===== src/rtl/counter_arbiter.sv =====
// Round-robin sequencer that shares one 8-bit loadable up-counter between
// NUM_REQ requesters. Each granted operation drives the counter controls for
// one cycle, then returns the updated counter value to its owner with a done
// pulse.
//
// state   | meaning
// --------+----------------------------------------------------------
// IDLE    | waiting for a request; may show done of previous operation
// ISSUE   | counter controls and gnt asserted for the latched owner
// CAPTURE | controls low, counter q holds post-update value
module counter_arbiter #(
    parameter int NUM_REQ = 4,
    parameter int ID_W    = 2
) (
    input  logic                 clk,
    input  logic                 rst,
    input  logic [NUM_REQ-1:0]   req,
    input  logic [NUM_REQ-1:0]   req_ld,
    input  logic [NUM_REQ*8-1:0] req_data,
    output logic [NUM_REQ-1:0]   gnt,
    output logic                 done,
    output logic [ID_W-1:0]      done_id,
    output logic [7:0]           rsp_q,
    output logic                 rsp_wrap,
    output logic                 busy,
    output logic [7:0]           cntr_data_in,
    output logic                 cntr_ld,
    output logic                 cntr_inc,
    input  logic [7:0]           cntr_q
);

    typedef enum logic [1:0] {
        IDLE    = 2'd0,
        ISSUE   = 2'd1,
        CAPTURE = 2'd2
    } state_t;

    state_t              state, state_nxt;
    logic [ID_W-1:0]     ptr, ptr_nxt;
    logic [ID_W-1:0]     owner, owner_nxt;
    logic                op_ld, op_ld_nxt;
    logic [7:0]          op_data, op_data_nxt;

    logic [NUM_REQ-1:0]  gnt_nxt;
    logic                done_nxt;
    logic [ID_W-1:0]     done_id_nxt;
    logic [7:0]          rsp_q_nxt;
    logic                rsp_wrap_nxt;
    logic                busy_nxt;
    logic [7:0]          cntr_data_in_nxt;
    logic                cntr_ld_nxt;
    logic                cntr_inc_nxt;

    logic                win_found;
    logic [ID_W-1:0]     win_idx;
    logic [7:0]          data_arr [NUM_REQ];

    for (genvar g = 0; g < NUM_REQ; g++) begin : g_data
        assign data_arr[g] = req_data[8*g +: 8];
    end

    // Round-robin search: first set req bit starting at ptr, wrapping around.
    always_comb begin
        win_found = 1'b0;
        win_idx   = '0;
        for (int i = 0; i < NUM_REQ; i++) begin
            int idx;
            idx = int'(ptr) + i;
            if (idx >= NUM_REQ) idx = idx - NUM_REQ;
            if (!win_found && req[ID_W'(idx)]) begin
                win_found = 1'b1;
                win_idx   = ID_W'(idx);
            end
        end
    end

    // Next-state and next-output logic; every output is registered below.
    always_comb begin
        state_nxt        = state;
        ptr_nxt          = ptr;
        owner_nxt        = owner;
        op_ld_nxt        = op_ld;
        op_data_nxt      = op_data;
        gnt_nxt          = '0;
        done_nxt         = 1'b0;
        done_id_nxt      = done_id;
        rsp_q_nxt        = rsp_q;
        rsp_wrap_nxt     = rsp_wrap;
        cntr_data_in_nxt = 8'h00;
        cntr_ld_nxt      = 1'b0;
        cntr_inc_nxt     = 1'b0;

        case (state)
            IDLE: begin
                if (win_found) begin
                    state_nxt          = ISSUE;
                    owner_nxt          = win_idx;
                    op_ld_nxt          = req_ld[win_idx];
                    op_data_nxt        = data_arr[win_idx];
                    ptr_nxt            = (int'(win_idx) == NUM_REQ - 1) ? '0 : win_idx + ID_W'(1);
                    gnt_nxt[win_idx]   = 1'b1;
                    cntr_ld_nxt        = req_ld[win_idx];
                    cntr_inc_nxt       = !req_ld[win_idx];
                    cntr_data_in_nxt   = req_ld[win_idx] ? data_arr[win_idx] : 8'h00;
                end
            end
            ISSUE: begin
                state_nxt = CAPTURE;
            end
            CAPTURE: begin
                state_nxt    = IDLE;
                done_nxt     = 1'b1;
                done_id_nxt  = owner;
                rsp_q_nxt    = cntr_q;
                rsp_wrap_nxt = !op_ld && (cntr_q == 8'h00);
            end
            default: begin
                state_nxt = IDLE;
            end
        endcase

        busy_nxt = (state_nxt != IDLE);
    end

    // State and registered outputs; synchronous active-low reset abandons
    // any operation in flight without producing done.
    always_ff @(posedge clk) begin
        if (!rst) begin
            state        <= IDLE;
            ptr          <= '0;
            owner        <= '0;
            op_ld        <= 1'b0;
            op_data      <= 8'h00;
            gnt          <= '0;
            done         <= 1'b0;
            done_id      <= '0;
            rsp_q        <= 8'h00;
            rsp_wrap     <= 1'b0;
            busy         <= 1'b0;
            cntr_data_in <= 8'h00;
            cntr_ld      <= 1'b0;
            cntr_inc     <= 1'b0;
        end else begin
            state        <= state_nxt;
            ptr          <= ptr_nxt;
            owner        <= owner_nxt;
            op_ld        <= op_ld_nxt;
            op_data      <= op_data_nxt;
            gnt          <= gnt_nxt;
            done         <= done_nxt;
            done_id      <= done_id_nxt;
            rsp_q        <= rsp_q_nxt;
            rsp_wrap     <= rsp_wrap_nxt;
            busy         <= busy_nxt;
            cntr_data_in <= cntr_data_in_nxt;
            cntr_ld      <= cntr_ld_nxt;
            cntr_inc     <= cntr_inc_nxt;
        end
    end

endmodule


===== config.mk =====
export PLATFORM = ihp-sg13g2
export DESIGN_NAME = counter_arbiter
export DESIGN_NICKNAME = d
export VERILOG_FILES = /design/src/rtl/counter_arbiter.sv
export SDC_FILE = /design/constraint.sdc
export NUM_CORES = 1
export LEC_CHECK = 0
export ABC_AREA = 1
export BUFFER_PORTS_ARGS = -buffer_cell sg13g2_buf_4
export CORE_UTILIZATION = 32
export DETAILED_ROUTE_END_ITERATION = 16
export GPL_TIMING_DRIVEN = 1
export PLACE_DENSITY = 0.53
export SYNTH_ARGS = -nofsm -noshare
export SYNTH_HDL_FRONTEND = slang
export SYNTH_SLANG_ARGS = --single-unit
export TNS_END_PERCENT = 1

===== constraint.sdc =====
create_clock -name clk -period 1.48 [get_ports clk]
set_input_delay 0.074 -clock clk [delete_from_list [all_inputs] [get_ports clk]]
set_output_delay 0.074 -clock clk [all_outputs]
set_load 0.03 [all_outputs]

===== ihp-sg13g2_excerpts/config.mk =====
# Some lines of ihp-sg13g2/config.mk
# A value set with ?= is a default, which the design's own settings replace.
export DONT_USE_CELLS += \
sg13g2_lgcp_1 \
sg13g2_sighold \
sg13g2_slgcp_1 \
sg13g2_dfrbp_2
export CORE_MARGIN ?= 17.5
export PLACE_DENSITY ?= 0.65
export MIN_ROUTING_LAYER    ?= Metal2
export MAX_ROUTING_LAYER    ?= Metal5

===== ihp-sg13g2_excerpts/tech.lef =====
# Some lines of ihp-sg13g2/lef/sg13g2_tech.lef
LAYER Metal1
  TYPE ROUTING ;
  DIRECTION HORIZONTAL ;
  PITCH 0.42 ;
  WIDTH 0.16 ;
END Metal1
LAYER Metal2
  TYPE ROUTING ;
  DIRECTION VERTICAL ;
  PITCH 0.48 ;
  WIDTH 0.20 ;
END Metal2
LAYER Metal3
  TYPE ROUTING ;
  DIRECTION HORIZONTAL ;
  PITCH 0.42 ;
  WIDTH 0.20 ;
END Metal3
LAYER Metal4
  TYPE ROUTING ;
  DIRECTION VERTICAL ;
  PITCH 0.48 ;
  WIDTH 0.20 ;
END Metal4
LAYER Metal5
  TYPE ROUTING ;
  DIRECTION HORIZONTAL ;
  PITCH 0.42 ;
  WIDTH 0.20 ;
END Metal5
# Some lines of ihp-sg13g2/lef/sg13g2_stdcell.lef
SITE CoreSite
  CLASS CORE ;
  SIZE 0.48 BY 3.78 ;
END CoreSite

===== ihp-sg13g2_excerpts/setRC.tcl =====
# Some lines of ihp-sg13g2/setRC.tcl
# kohm/um and pF/um, for estimates until the routed wires are extracted.
set_layer_rc -layer Metal2 -resistance 2.53519E-03 -capacitance 1.69121E-04
set_layer_rc -layer Metal3 -resistance 1.54329E-03 -capacitance 1.82832E-04
set_layer_rc -layer Metal4 -resistance 6.31424E-04 -capacitance 1.66454E-04
set_layer_rc -layer Metal5 -resistance 6.84051E-04 -capacitance 8.57431E-05
set_wire_rc -signal -resistance 2.07259E-03 -capacitance 1.73072E-04
set_wire_rc -clock -resistance 2.48603E-03 -capacitance 1.44812E-04

===== ihp-sg13g2_excerpts/cells.lib =====
/* An excerpt, not the whole library; the values are those that the flow read. Cells: for some kinds
   of gate, the type with the most instances after synthesis of run 1. Some cells of the worst setup
   path after layout of run 1 are included. Delay tables are given for some arcs of that path.
   Everything else is left out. */
/* ihp-sg13g2/lib/sg13g2_stdcell_typ_1p20V_25C.lib */
library (sg13g2_stdcell_typ_1p20V_25C) {
  delay_model : table_lookup;
  capacitive_load_unit (1,pf);
  leakage_power_unit : "1pW";
  time_unit : "1ns";
  voltage_unit : "1V";
  nom_temperature : 25;
  nom_voltage : 1.2;
  operating_conditions (sg13g2_stdcell_typ_1p20V_25C) {
    process : 1;
    temperature : 25;
    voltage : 1.2;
  }
  lu_table_template (TIMING_DELAY_7x7ds1) {
    variable_1 : input_net_transition;
    variable_2 : total_output_net_capacitance;
  }
  cell (sg13g2_dfrbpq_1) {
    area : 48.9888;
    cell_leakage_power : 510.516;
    pin (Q) {
      direction : "output";
      function : "IQ";
    }
    pin (CLK) {
      direction : "input";
      capacitance : 0.00276968;
      rise_capacitance : 0.00296935;
      fall_capacitance : 0.00253673;
    }
    pin (D) {
      direction : "input";
      capacitance : 0.00141962;
      rise_capacitance : 0.00140953;
      fall_capacitance : 0.00142972;
    }
    pin (RESET_B) {
      direction : "input";
      capacitance : 0.00508666;
      rise_capacitance : 0.00509659;
      fall_capacitance : 0.00507838;
    }
    ff (IQ,IQN) {
      clear : "RESET_B'";
      clocked_on : "CLK";
      next_state : "D";
    }
  }
  cell (sg13g2_inv_1) {
    area : 5.4432;
    cell_leakage_power : 63.0032;
    pin (Y) {
      direction : "output";
      function : "!(A)";
    }
    pin (A) {
      direction : "input";
      capacitance : 0.00286745;
      rise_capacitance : 0.0029192;
      fall_capacitance : 0.00281571;
    }
  }
  cell (sg13g2_nand2_1) {
    area : 7.2576;
    cell_leakage_power : 81.2456;
    pin (Y) {
      direction : "output";
      function : "!(A*B)";
    }
    pin (A) {
      direction : "input";
      capacitance : 0.00288593;
      rise_capacitance : 0.00292764;
      fall_capacitance : 0.00284422;
    }
    pin (B) {
      direction : "input";
      capacitance : 0.00297812;
      rise_capacitance : 0.00309603;
      fall_capacitance : 0.0028602;
    }
  }
  cell (sg13g2_nand3_1) {
    area : 9.072;
    pin (Y) {
      direction : "output";
      function : "!(A*B*C)";
      timing () {
        related_pin : "B";
        timing_sense : negative_unate;
        timing_type : combinational;
        cell_rise (TIMING_DELAY_7x7ds1) {
          index_1 ("0.0186, 0.0966, 0.174, 0.3294, 0.6408, 1.263, 2.5074");
          index_2 ("0.001, 0.0234, 0.039, 0.0648, 0.108, 0.18, 0.3");
          values ( \
            "0.0295372, 0.0930953, 0.136422, 0.208544, 0.327595, 0.527243, 0.85908", \
            "0.057047, 0.136423, 0.18092, 0.252667, 0.372284, 0.571684, 0.903882", \
            "0.0721303, 0.171405, 0.220565, 0.294749, 0.414805, 0.614123, 0.946171", \
            "0.0919035, 0.226326, 0.287454, 0.373062, 0.500542, 0.702267, 1.03455", \
            "0.116275, 0.306293, 0.388494, 0.499949, 0.652717, 0.873069, 1.21365", \
            "0.142293, 0.409546, 0.527117, 0.676919, 0.880621, 1.15463, 1.53984", \
            "0.164137, 0.535143, 0.703779, 0.922972, 1.20536, 1.57533, 2.06682" \
          );
        }
      }
    }
    pin (A) {
      direction : "input";
      capacitance : 0.00287977;
      rise_capacitance : 0.00291574;
      fall_capacitance : 0.0028438;
    }
    pin (B) {
      direction : "input";
      capacitance : 0.00300949;
      rise_capacitance : 0.00311491;
      fall_capacitance : 0.00290407;
    }
    pin (C) {
      direction : "input";
      capacitance : 0.00297917;
      rise_capacitance : 0.00310025;
      fall_capacitance : 0.00285809;
    }
  }
  cell (sg13g2_nor2_1) {
    area : 7.2576;
    cell_leakage_power : 82.9235;
    pin (Y) {
      direction : "output";
      function : "!(A+B)";
      timing () {
        related_pin : "B";
        timing_sense : negative_unate;
        timing_type : combinational;
        cell_fall (TIMING_DELAY_7x7ds1) {
          index_1 ("0.0186, 0.0966, 0.174, 0.3294, 0.6408, 1.263, 2.5074");
          index_2 ("0.001, 0.0234, 0.039, 0.0648, 0.108, 0.18, 0.3");
          values ( \
            "0.0219387, 0.0737406, 0.108211, 0.165142, 0.260506, 0.419373, 0.68405", \
            "0.0431965, 0.119781, 0.157191, 0.215366, 0.310773, 0.469518, 0.734276", \
            "0.0545436, 0.154157, 0.198188, 0.261703, 0.359724, 0.518755, 0.783124", \
            "0.0688692, 0.205559, 0.262306, 0.339533, 0.449556, 0.615191, 0.880689", \
            "0.0873237, 0.280785, 0.358076, 0.459941, 0.597672, 0.790102, 1.0737", \
            "0.10902, 0.384406, 0.495475, 0.63532, 0.822689, 1.06863, 1.40788", \
            "0.131103, 0.515321, 0.67762, 0.882984, 1.14255, 1.48329, 1.92656" \
          );
        }
      }
    }
    pin (A) {
      direction : "input";
      capacitance : 0.00304068;
      rise_capacitance : 0.00301218;
      fall_capacitance : 0.00306918;
    }
    pin (B) {
      direction : "input";
      capacitance : 0.00291906;
      rise_capacitance : 0.00299277;
      fall_capacitance : 0.00284534;
    }
  }
}

== Use of the excerpt's cells after synthesis of run 1 ==
{| class="wikitable"
|+ Instances and area
! library cell !! number !! area (um^2)
|-
| nand2_1 || 41 || 297.6
|-
| nor2_1 || 39 || 283.0
|-
| inv_1 || 35 || 190.5
|-
| dfrbpq_1 || 34 || 1665.6
|-
| nand3_1 || 8 || 72.6
|-
| types not in the excerpt (17) || 98 || 930.7
|-
| all cells || 255 || 3440.1
|}

== Worst setup path after layout of run 1, arc by arc ==
Extracted parasitics: loads include the wires, and delays are computed at the effective capacitance, not at the whole load.

* Kind: flip-flop to flip-flop
* Clock arrival at the launching flip-flop: 0.2233 ns

{| class="wikitable"
|+ Arcs
! library cell !! arc !! transitions !! input wire delay (ns) !! slew at the input (ns) !! fanout !! load capacitance (pF) !! arc delay (ns)
|-
| dfrbpq_2 || CLK->Q || rise->rise || 0.0000 || 0.0410 || 2 || 0.0170 || 0.2031
|-
| buf_8 || A->X || rise->rise || 0.0003 || 0.0472 || 8 || 0.0481 || 0.0880
|-
| inv_4 || A->Y || rise->fall || 0.0006 || 0.0369 || 6 || 0.0335 || 0.0419
|-
| nor2_2 || B->Y || fall->rise || 0.0002 || 0.0339 || 2 || 0.0176 || 0.0876
|-
| nor2_2 || B->Y || rise->fall || 0.0002 || 0.0892 || 2 || 0.0113 || 0.0581
|-
| nor2_2 || A->Y || fall->rise || 0.0000 || 0.0445 || 2 || 0.0087 || 0.0710
|-
| nand4_1 || A->Y || rise->fall || 0.0001 || 0.0540 || 2 || 0.0088 || 0.1323
|-
| nand3_1 || B->Y || fall->rise || 0.0002 || 0.1307 || 4 || 0.0181 || 0.1307
|-
| buf_1 || A->X || rise->rise || 0.0002 || 0.1053 || 2 || 0.0060 || 0.1001
|-
| nand3_1 || A->Y || rise->fall || 0.0000 || 0.0364 || 1 || 0.0095 || 0.1026
|-
| buf_8 || A->X || fall->fall || 0.0001 || 0.1003 || 8 || 0.0545 || 0.1201
|-
| nor2b_1 || A->Y || fall->rise || 0.0010 || 0.0369 || 1 || 0.0034 || 0.0555
|-
| nor2_1 || B->Y || rise->fall || 0.0000 || 0.0494 || 1 || 0.0054 || 0.0425
|-
| nand2_1 || A->Y || fall->rise || 0.0001 || 0.0331 || 1 || 0.0043 || 0.0367
|-
| nor2b_1 || B_N->Y || rise->rise || 0.0000 || 0.0334 || 1 || 0.0020 || 0.0843
|}

* Data arrival time: 1.5806 ns
* Required time: 1.5876 ns
* Path slack: 0.0070 ns

==> key figures, run 1 <==
Outcome
  – Status: finished clean

Yosys
  – Gate Count Post-Synth: 255
  – Flop and latch count out of synthesis: 34
  – Synth Cell Area: 3440 sq um
  – Ys Warns: 1
  – Synth area leaders: dfrbpq_1 48%, nor2b_1 9.2%, nand2_1 8.6%
  – Avg Cell Area, Syn: 13.5 sq um
  – Top-area cell type share of the netlist area: 48.4%
  – Top_reg_cell synth: dfrbpq_1
  – Post-synth top cells: 41 x nand2_1, 39 x nor2_1, 35 x inv_1, 35 x nor2b_1, 34 x dfrbpq_1
  – Most common cell in the netlist: nand2_1
  – Sequential area share after synthesis: 48.4%
  – Synth cell types: 22
  – Synth area leader: dfrbpq_1

Die
  – Die W: 139 microns
  – Cell row count: 27
  – Die height: 139 microns
  – Core area: 10500 sq um
  – Ports: 77
  – Initial Util: 32.7%
  – N_taps: 0
  – Die ar.: 19200 sq um

CTS
  – CTS Sinks: 34
  – H-tree levels: 3
  – CTS root buffer: buf_4
  – CTS tree: built
  – CTS buffer count: 9
  – Clock latency on the worst-skew pair: 0.22 ns
  – Clock buffer depth: 2
  – Clock slew at reported path FFs: 0.04 ns

Power and ir drop
  – Pleak: 0.350 uW
  – VDD IR max: 12.6 mV
  – PwrDens: 812 nW/um^2

Timing
  – Final Skew: 0.00282 ns
  – Min Tclk post-route: 1.47 ns
  – Slew headroom: 91.8%
  – Hold Vio Cnt, Final: 0
  – RSZ-0062 raised after global routing: true
  – Slew @ Worst Pin: 0.207 ns
  – Setup ws final: 0.00696 ns
  – Final setup fails: 0
  – Final Slew Violations: 0
  – Fmax: 679 MHz
  – Fin crit share: 99.5%
  – Max-fanout violation count: 0

GRT
  – First-pass GRT wire length: 12500 microns
  – Vias in the first global route: 2023
  – Total global routing overflow: 0
  – Initial antenna violation count: 0
  – Overall Global Routing Usage: 5.83%
  – Largest net degree at the start of global routing: 9

Job
  – Maximum Capacitance Violations: 0

Placed design
  – Placement Setup Slack: -0.134 ns
  – Hpwl dp: 6380 microns
  – GP Congestion: 0.498
  – Dpl cells: 386
  – Area of placed instances: 4970 sq um
  – Count of input and output buffers: 76

Drt
  – Routed WL per cell: 19.0 microns
  – WL Metal2: 4360 microns
  – WL Metal4: 75 microns
  – Total via count after detailed routing: 1938
  – Detail Route Antenna Nets: 0
  – DR iter-0 viols: 120
  – Drt drc: 0
  – Final WL: 7850 microns
  – Post-DR vias/cell: 4.69
  – Metal3 WL: 3420 microns
  – DRT Pass-1 Iters: 4

Final layout
  – Area growth syn-to-layout: 55.9%
  – Antenna diode count: 0
  – Final cell count without fillers: 413
  – Layout cell share with drive strength beyond 1: 30.5%
  – Fin area: 5360 sq um
  – Final #Nets: 459

Worst setup path
  – Critical Path Fanout Max: 8
  – Slowest stage delay, CP: 0.20 ns
  – Critical Path Source: ptr[0]$_SDFFE_PN0P_
  – Most frequent CP cell: nor2_2
  – CP max-delay cell: dfrbpq_2
  – Crit path cell chain: buf_8 > inv_4 > nor2_2 > nor2_2 > nor2_2 > nand4_1 > nand3_1 > buf_1 > nand3_1 > buf_8 > nor2b_1 > nor2_1 > nand2_1 > nor2b_1
  – CP required: 1.59 ns
  – CP endpoint kind: register
  – Setup crit start kind: register
  – CP Class: register to register
  – Arrival time at the worst endpoint: 1.58 ns
  – Reg-to-Reg Start: ptr[0]$_SDFFE_PN0P_
  – Crit-path leading delay family: simple AND/OR/NAND/NOR gates
  – Buf/Inv on CP: 4

Min path
  – HP Start: cntr_q[7]
  – Hold Path Class: primary input to register
[worst min-delay path, delay by kind of cell]
kind / cells / cell delay [ns]
AOI/OAI and AO/OA: 1 / 0.04
buffers and inverters: 2 / 0.09
[through the flow]
step	power, uW	utilization [%]	setup TNS [ns]	hold WS, ns
2_1_floorplan	2900	-	0	0.161
3_3_place_gp	3690	47.1	-0.891	0.245
3_5_place_dp	3680	47.1	-1.12	0.246
4_1_cts	4280	49.7	0	0.00853
5_1_grt	4690	50.9	-1.27	0.0118
6_report	4350	50.9	0	0.0150
[metal layers]
metal / part of all wire (%) / vias up / global-route usage [%]
Metal5: 0 / - / 0
Metal1: - / 1095 / -
Metal3: 44 / 25 / 9.44
Metal4: 0.95 / 0 / 0
Metal2: 55 / 818 / 14.5
[cell type report]
type | instances | area (sq um)
tie | 34 | 247
fill | 673 | 5170
multi-input combinational | 176 | 1570
timing repair buffer | 118 | 1510
inverter | 36 | 201
sequential | 34 | 1670
clock inverter | 6 | 32.7
clock buffer | 9 | 131
[where the power goes]
group / internal, uW / switching, uW / total (uW)
Clock: 235 / 226 / 461
Sequential: 1590 / 68.6 / 1660
Combinational: 1060 / 1170 / 2240
Total: 2890 / 1470 / 4350
[sequential cells by signal, indices dropped and copies added (netlist names), 2 cells and up]
register / flops
cntr_data_in: 8
done_id: 2
gnt: 4
owner: 2
ptr: 2
rsp_q: 8
state: 2
[final timing paths]
check | cells after the start | to | slack [ns]
worst min register to register | 2 | done_id[0]$_SDFFE_PN0P_ | 0.29
worst max-delay path | 14 | cntr_data_in[1]$_SDFF_PN0_ | 0.007
worst max register to register | 14 | cntr_data_in[1]$_SDFF_PN0_ | 0.007
worst min-delay path | 3 | rsp_q[7]$_SDFFE_PN0P_ | 0.02
[cells by family after synthesis]
group,Yosys count,share of synthesized area (%)
buffers and inverters,44,8.18
DFF,34,48.4
AOI/OAI and AO/OA,28,7.44
xor gates and xnor gates,2,0.844
other,1,0.211
and+or+nand+nor,146,34.9
[cell usage in the layout, fill, tap and decap left out]
| cell | n |
|---|---|
| a21oi_1 | 14 |
| a22oi_1 | 1 |
| buf_1 | 31 |
| buf_2 | 3 |
| buf_4 | 88 |
| buf_8 | 4 |
| dfrbpq_1 | 33 |
| dfrbpq_2 | 1 |
| dlygate4sd3_1 | 1 |
| inv_1 | 41 |
| inv_4 | 1 |
| nand2_1 | 34 |
| nand2_2 | 11 |
| nand3_1 | 8 |
| nand4_1 | 2 |
| nor2_1 | 31 |
| nor2_2 | 10 |
| nor2b_1 | 30 |
| nor2b_2 | 5 |
| nor3_1 | 12 |
| nor3_2 | 3 |
| o21ai_1 | 13 |
| tiehi | 34 |
| xnor2_1 | 1 |
| xor2_1 | 1 |
[timing repair]
item / 4_1_cts / 5_1_grt
endpoints found under the setup margin: 12 / 15
setup buffers: 10 / 1
hold endpoints to repair: 0 / 1
gates resized for setup: 7 / 23
pin swaps: 2 / 4
hold buffers: 0 / 1
No activity file was read; power rests on OpenSTA's default activity.
==> run 2: changes to the inputs <==
--- a/config.mk
+++ b/config.mk
@@ -5,12 +5,12 @@
 export SDC_FILE = /design/constraint.sdc
 export NUM_CORES = 1
 export LEC_CHECK = 0
-export ABC_AREA = 1
+export ABC_AREA = 0
 export BUFFER_PORTS_ARGS = -buffer_cell sg13g2_buf_4
 export CORE_UTILIZATION = 32
 export DETAILED_ROUTE_END_ITERATION = 16
 export GPL_TIMING_DRIVEN = 1
-export PLACE_DENSITY = 0.53
+export PLACE_DENSITY = 0.55
 export SYNTH_ARGS = -nofsm -noshare
 export SYNTH_HDL_FRONTEND = slang
 export SYNTH_SLANG_ARGS = --single-unit
==> run 2 against run 1 <==
Effect of this change: global-route usage decreased by 0.59 points; utilization shrank 1.7 points; register-to-register slack improved by 0.17 ns; via count shrank 38%; sequential power is 18% lower; final cell count decreased by 38%; worst hold slack improved by 0.066 ns; total power decreased by 47%; clock power about the same; area after synthesis decreased by 12%; clock skew up 0.0016 ns; critical path type unchanged.
==> key figures, run 2 <==
Outcome
  – Status: finished clean

Timing
  – Fin crit share: 88.3% (-11 points)
  – Min Tclk post-route: 1.31 ns (-0.166 ns)
  – Final Skew: 0.00439 ns (+0.00157 ns)
  – Final Slew Violations: 0 (unchanged)
  – Max-fanout violation count: 0 (unchanged)
  – Slew @ Worst Pin: 0.409 ns (+0.202 ns)
  – Hold Vio Cnt, Final: 0 (unchanged)
  – Slew headroom: 83.7% (-8.1 points)
  – Hold WS: 0.0806 ns (+0.0656 ns)
  – Fmax: 765 MHz (+13%)
  – RSZ-0062 raised after global routing: false
  – Final setup fails: 0 (unchanged)
  – TNS Setup: 0 ns (unchanged)

Drt
  – DRT Pass-1 Iters: 4 (unchanged)
  – Drt drc: 0 (unchanged)
  – Post-DR vias/cell: 4.69 (about the same)
  – DR iter-0 viols: 58 (-52%)
  – Final WL: 6170 microns (-21%)
  – Routed WL per cell: 24.1 microns (+27%)
  – Detail Route Antenna Nets: 0 (unchanged)
  – Total via count after detailed routing: 1201 (-38%)

GRT
  – Initial antenna violation count: 0 (unchanged)
  – Vias in the first global route: 1341 (-34%)
  – Overall Global Routing Usage: 5.25% (-0.59 points)
  – First-pass GRT wire length: 9530 microns (-24%)
  – Largest net degree at the start of global routing: 9 (unchanged)
  – Total global routing overflow: 0 (unchanged)

Die
  – Die height: 132 microns (-4.8%)
  – N_taps: 0 (unchanged)
  – Ports: 77 (unchanged)
  – Die W: 132 microns (-4.8%)
  – Cell row count: 25 (-7.4%)
  – Die ar.: 17400 sq um (-9.4%)
  – Core area: 9120 sq um (-13%)
  – Initial Util: 33.0% (+0.37 points)

Final layout
  – Final cell count without fillers: 256 (-38%)
  – Area growth syn-to-layout: 49.0%
  – Biggest registers after layout: cntr_data_in x8, rsp_q x8, gnt x4
  – Fin area: 4490 sq um (-16%)
  – Most frequent cells in the layout: 86 x buf_4, 34 x dfrbpq_1, 34 x tiehi
  – Antenna diode count: 0 (unchanged)
  – Layout cell share with drive strength beyond 1: 36.7% (+6.2 points)
  – Fill count: 531 (-21%)
  – Final #Nets: 302 (-34%)
  – Most common cell after layout, fill and taps aside: buf_4

CTS
  – CTS tree: built
  – Clock slew at reported path FFs: 0.04 ns (about the same)
  – Clock buffer depth: 2 (unchanged)
  – H-tree levels: 3 (unchanged)
  – CTS root buffer: buf_4
  – CTS Hold Buffers Added: 1 (+1)
  – PostCTS Resize Cnt: 0 (-7)
  – CTS buffer count: 9 (unchanged)
  – Post-CTS Setup Inserts: 0 (-10)
  – Clock latency on the worst-skew pair: 0.22 ns (about the same)
  – CTS Sinks: 34 (unchanged)

Worst setup path
  – Setup crit start kind: register
  – Buf/Inv on CP: 2 (-2)
  – Slowest stage delay, CP: 0.24 ns (+0.04 ns)
  – Crit path cell chain: inv_1 > o21ai_1 > nor2b_2 > mux2_1 > a22oi_1 > buf_2 > nor2b_1
  – CP max-delay cell: nor2b_2
  – CP Class: register to register
  – Crit-path leading delay family: simple AND/OR/NAND/NOR gates
  – CP required: 1.59 ns (about the same)
  – CP endpoint kind: register
  – Critical Path Fanout Max: 8 (unchanged)
  – Arrival time at the worst endpoint: 1.42 ns (-0.16 ns)

Min path
  – Hold Path Class: primary input to register

Yosys
  – Synth cell types: 28 (+27%)
  – Most common cell in the netlist: dfrbpq_1
  – Post-synth top cells: 34 x dfrbpq_1, 17 x and2_1, 14 x mux2_1
  – Top_reg_cell synth: dfrbpq_1
  – Flop and latch count out of synthesis: 34 (unchanged)
  – Gate Count Post-Synth: 129 (-49%)
  – Synth Cell Area: 3010 sq um (-12%)
  – Synth area leaders: dfrbpq_1 55%, mux4_1 11%, mux2_1 8.4%
  – Sequential area share after synthesis: 55.3% (+6.9 points)
  – Avg Cell Area, Syn: 23.3 sq um (+73%)
  – Ys Warns: 1 (unchanged)
  – Top-area cell type share of the netlist area: 55.3% (+6.9 points)
  – Synth area leader: dfrbpq_1

Power and ir drop
  – PwrDens: 511 nW/um^2 (-37%)
  – VDD IR max: 4.36 mV (-65%)
  – Pleak: 0.320 uW (-8.4%)

Placed design
  – Area of placed instances: 4310 sq um (-13%)
  – Count of input and output buffers: 76 (unchanged)
  – GP Congestion: 0.505 (+1.5%)
  – Dpl cells: 240 (-38%)

Job
  – Maximum Capacitance Violations: 0 (unchanged)
run 2: cell count changes in the layout (fill, tap and decap cells not counted), moves of 17 or more:
cell     before  now
nand2_1      34    2
buf_1        31    7
nor2_1       31    3
and2_1        0   17
inv_1        41   10
nor2b_1      30   12
run 2: area by class of cell:
type,count,area [sq um],share of cell area [%]
flip-flops and latches,34,1670,37.1
repair buffers,87,1200,26.8
multi-input cells,82,1190,26.4
tie cells,34,247,5.50
clock buffers,9,131,2.91
clock inverters,6,32.7,0.728
inverters,4,21.8,0.485
run 2: power by group:
| group | total [uW] | switching (uW) | internal, uW |
|---|---|---|---|
| clock network | 458 | 223 | 235 |
| registers | 1360 | 22.1 | 1340 |
| logic | 473 | 184 | 289 |
| total | 2290 | 429 | 1860 |
run 2: layer usage:
metal | wire length [microns] | GRT usage [%] | up-vias
Metal1 | - | - | 705
Metal2 | 4000 | 15.3 | 488
Metal3 | 2150 | 6.85 | 8
Metal4 | 13 | 0 | 0
Metal5 | 0 | 0 | -
run 2: cells by family (layout without fill, tap and decap cells):
kind of cell	after synthesis	after routing	synth area share [%]
xor+xnor	1	1	0.482
buf+inv	12	106	5.06
mux	24	24	20.5
compound gates	11	11	3.79
flops	34	34	55.3
other cells	1	34	0.241
simple gates	46	46	14.6
run 2: path summary, 6_finish.rpt:
path / start / endpoint / slack (ns) / depth (start not counted)
worst min-delay path: cntr_q[2] / rsp_wrap$_SDFFE_PN0P_ / 0.08 / 4
worst max-delay path: ptr[1]$_SDFFE_PN0P_ / cntr_data_in[0]$_SDFF_PN0_ / 0.17 / 7
worst min register to register: op_ld$_SDFFE_PN0P_ / op_ld$_SDFFE_PN0P_ / 0.31 / 2
worst max register to register: ptr[1]$_SDFFE_PN0P_ / cntr_data_in[0]$_SDFF_PN0_ / 0.17 / 7
run 2: through the flow:
stage	setup slack [ns]	util [%]	total power, uW
after detailed placement	0.144	47.2	1850
after CTS	0.139	49.2	2320
final	0.173	49.2	2290
after global routing	0.0142	49.2	2400
after floorplan	0.329	-	1700
after global placement	0.147	47.2	1850
run 2: tightest hold or removal path, delay by kind of cell:
kind | cells | cell delay, ns
simple gates | 2 | 0.08
buf+inv | 1 | 0.07
compound gates | 1 | 0.06
==> run 3: changes to the inputs <==
--- a/config.mk
+++ b/config.mk
@@ -10,6 +10,7 @@
 export CORE_UTILIZATION = 32
 export DETAILED_ROUTE_END_ITERATION = 16
 export GPL_TIMING_DRIVEN = 1
+export MAX_ROUTING_LAYER = Metal4
 export PLACE_DENSITY = 0.55
 export SYNTH_ARGS = -nofsm -noshare
 export SYNTH_HDL_FRONTEND = slang
==> run 3 against run 2 <==
Effect of this change: final cell count did not move; clock-buffer cell count did not move; largest cell class unchanged; critical path depth did not move; clock skew barely moved; register-to-register slack barely moved; wire length barely moved; highest routed layer unchanged; utilization did not move; die area did not move; largest power group unchanged; first-iteration DRC count rose by 3.4%.
==> key figures, run 3 (synthesized netlist as in run 2, its figures left out) <==
Outcome
  – Status: finished clean

Worst setup path
  – Critical Path Fanout Max: 8 (unchanged)
  – Reg-to-Reg End: cntr_data_in[0]$_SDFF_PN0_
  – Arrival time at the worst endpoint: 1.42 ns (about the same)
  – Setup crit start kind: register
  – Reg-to-Reg Start: ptr[1]$_SDFFE_PN0P_
  – Worst reg-to-reg setup slack: 0.16 ns (about the same)
  – CP required: 1.59 ns (about the same)
  – CP endpoint kind: register
  – Worst R2R Path Depth: 7 (unchanged)
  – CP Class: register to register

Die
  – Die height: 132 microns (unchanged)
  – Die W: 132 microns (unchanged)
  – Ports: 77 (unchanged)
  – Cell row count: 25 (unchanged)
  – Core area: 9120 sq um (unchanged)
  – Die ar.: 17400 sq um (unchanged)
  – Initial Util: 33.0% (unchanged)
  – N_taps: 0 (unchanged)

CTS
  – CTS buffer count: 9 (unchanged)
  – CTS tree: built
  – Clock latency on the worst-skew pair: 0.22 ns (about the same)
  – CTS Sinks: 34 (unchanged)
  – H-tree levels: 3 (unchanged)
  – PostCTS Resize Cnt: 0 (unchanged)
  – Clock buffer depth: 2 (unchanged)
  – Clock slew at reported path FFs: 0.04 ns (about the same)
  – CTS root buffer: buf_4

Placed design
  – Placement Setup Slack: 0.144 ns (unchanged)
  – Dpl cells: 240 (unchanged)
  – Count of input and output buffers: 76 (unchanged)
  – GP Congestion: 0.626 (+24%)

Job
  – Maximum Capacitance Violations: 0 (unchanged)

GRT
  – Total global routing overflow: 0 (unchanged)
  – First-pass GRT wire length: 9550 microns (+0.23%)
  – Largest net degree at the start of global routing: 9 (unchanged)
  – Vias in the first global route: 1359 (+1.3%)
  – Initial antenna violation count: 0 (unchanged)
  – Overall Global Routing Usage: 7.32% (+2.1 points)

Timing
  – Slew headroom: 84.0% (+0.29 points)
  – TNS Setup: 0 ns (unchanged)
  – Final setup fails: 0 (unchanged)
  – RSZ-0062 raised after global routing: false
  – Fmax: 760 MHz (-0.62%)
  – Hold Vio Cnt, Final: 0 (unchanged)
  – Final Skew: 0.00396 ns (-0.000431 ns)
  – Setup ws final: 0.165 ns (-0.00814 ns)
  – Max-fanout violation count: 0 (unchanged)
  – Slew @ Worst Pin: 0.402 ns (-0.00715 ns)
  – Fin crit share: 88.9% (+0.55 points)
  – Min Tclk post-route: 1.32 ns (+0.00814 ns)
  – Final Slew Violations: 0 (unchanged)

Power and ir drop
  – Sw frac: 18.7% (about the same)
  – Flop pwr share: 59.4% (about the same)
  – VDD IR max: 4.35 mV (-0.25%)
  – Combinational Power Share: 20.7% (about the same)
  – Pwr Total: 2290 uW (about the same)
  – PwrDens: 511 nW/um^2 (about the same)
  – P_int: 1860 uW (about the same)
  – Clock share of power: 20.0% (about the same)
  – Pleak: 0.320 uW (unchanged)
  – NetSw: 429 uW (about the same)

Drt
  – Final WL: 6170 microns (about the same)
  – DR iter-0 viols: 60 (+3.4%)
  – Drt drc: 0 (unchanged)
  – DRT Pass-1 Iters: 4 (unchanged)
  – Detail Route Antenna Nets: 0 (unchanged)
  – Total via count after detailed routing: 1196 (-0.42%)
  – Post-DR vias/cell: 4.67 (-0.42%)
  – Routed WL per cell: 24.1 microns (about the same)

Final layout
  – Antenna diode count: 0 (unchanged)
  – Layout cell share with drive strength beyond 1: 36.7% (unchanged)
  – Most common cell after layout, fill and taps aside: buf_4
  – Most frequent cells in the layout: 86 x buf_4, 34 x dfrbpq_1, 34 x tiehi
  – Area growth syn-to-layout: 49.0% (unchanged)
  – Final cell count without fillers: 256 (unchanged)
  – Final #Nets: 302 (unchanged)
  – Biggest registers after layout: cntr_data_in x8, rsp_q x8, gnt x4

Min path
  – Worst Hold End: rsp_wrap$_SDFFE_PN0P_
  – Hold Path Class: primary input to register
  – HP Start: cntr_q[2]
  – Hold path depth: 4 (unchanged)
==> run 3: critical path, stage by stage (launching register included) <==
cell and delay (ns):
dfrbpq_1 0.22, inv_1 0.06, o21ai_1 0.04, nor2b_2 0.24
mux2_1 0.21, a22oi_1 0.18, buf_2 0.19, nor2b_1 0.05
==> run 3: timing repair <==
action | in CTS | in global routing
hold buffers | 1 | 0
endpoints found under the hold margin | 2 | 0
setup buffers | 0 | 0
==> run 3: worst max-delay path by stage <==
stage | from | to | slack, ns | depth (start not counted)
after floorplan | ptr[1]$_SDFFE_PN0P_ | cntr_data_in[1]$_SDFF_PN0_ | 0.33 | 6
after global placement | req[2] | cntr_data_in[6]$_SDFF_PN0_ | 0.15 | 8
after detailed placement | req[2] | cntr_data_in[0]$_SDFF_PN0_ | 0.14 | 8
after CTS | rst | cntr_data_in[0]$_SDFF_PN0_ | 0.14 | 9
after global routing | ptr[1]$_SDFFE_PN0P_ | cntr_data_in[4]$_SDFF_PN0_ | 0.01 | 6
final | ptr[1]$_SDFFE_PN0P_ | cntr_data_in[0]$_SDFF_PN0_ | 0.16 | 7
==> run 3: routing by layer <==
layer   GRT usage [%]  routed length, microns  part of all wire [%]
Metal5              -                       0                     0
Metal2           15.3                    4010                    65
Metal3           6.85                    2140                    35
Metal4              0                      12                  0.19
==> run 3: power groups by stage <==
stage	Sequential (uW)	Combinational, uW	Clock [uW]
floorplan	1420	288	0
global placement	1380	479	0
detailed placement	1380	478	0
CTS	1360	481	480
global route	1360	510	524
finish	1360	474	458
==> run 3: area by class of cell <==
type | instances | area [sq um]
fill | 531 | 4630
sequential | 34 | 1670
timing repair buffer | 87 | 1200
multi-input combinational | 82 | 1190
tie | 34 | 247
clock buffer | 9 | 131
clock inverter | 6 | 32.7
inverter | 4 | 21.8
==> run 3: per-stage QoR <==
step	hold slack, ns	instance area (sq um)	util [%]
after floorplan	0.222	3250	-
after global placement	0.236	4310	47.2
after detailed placement	0.240	4310	47.2
after CTS	0.0753	4490	49.2
after global routing	0.0714	4490	49.2
final	0.0809	4490	49.2
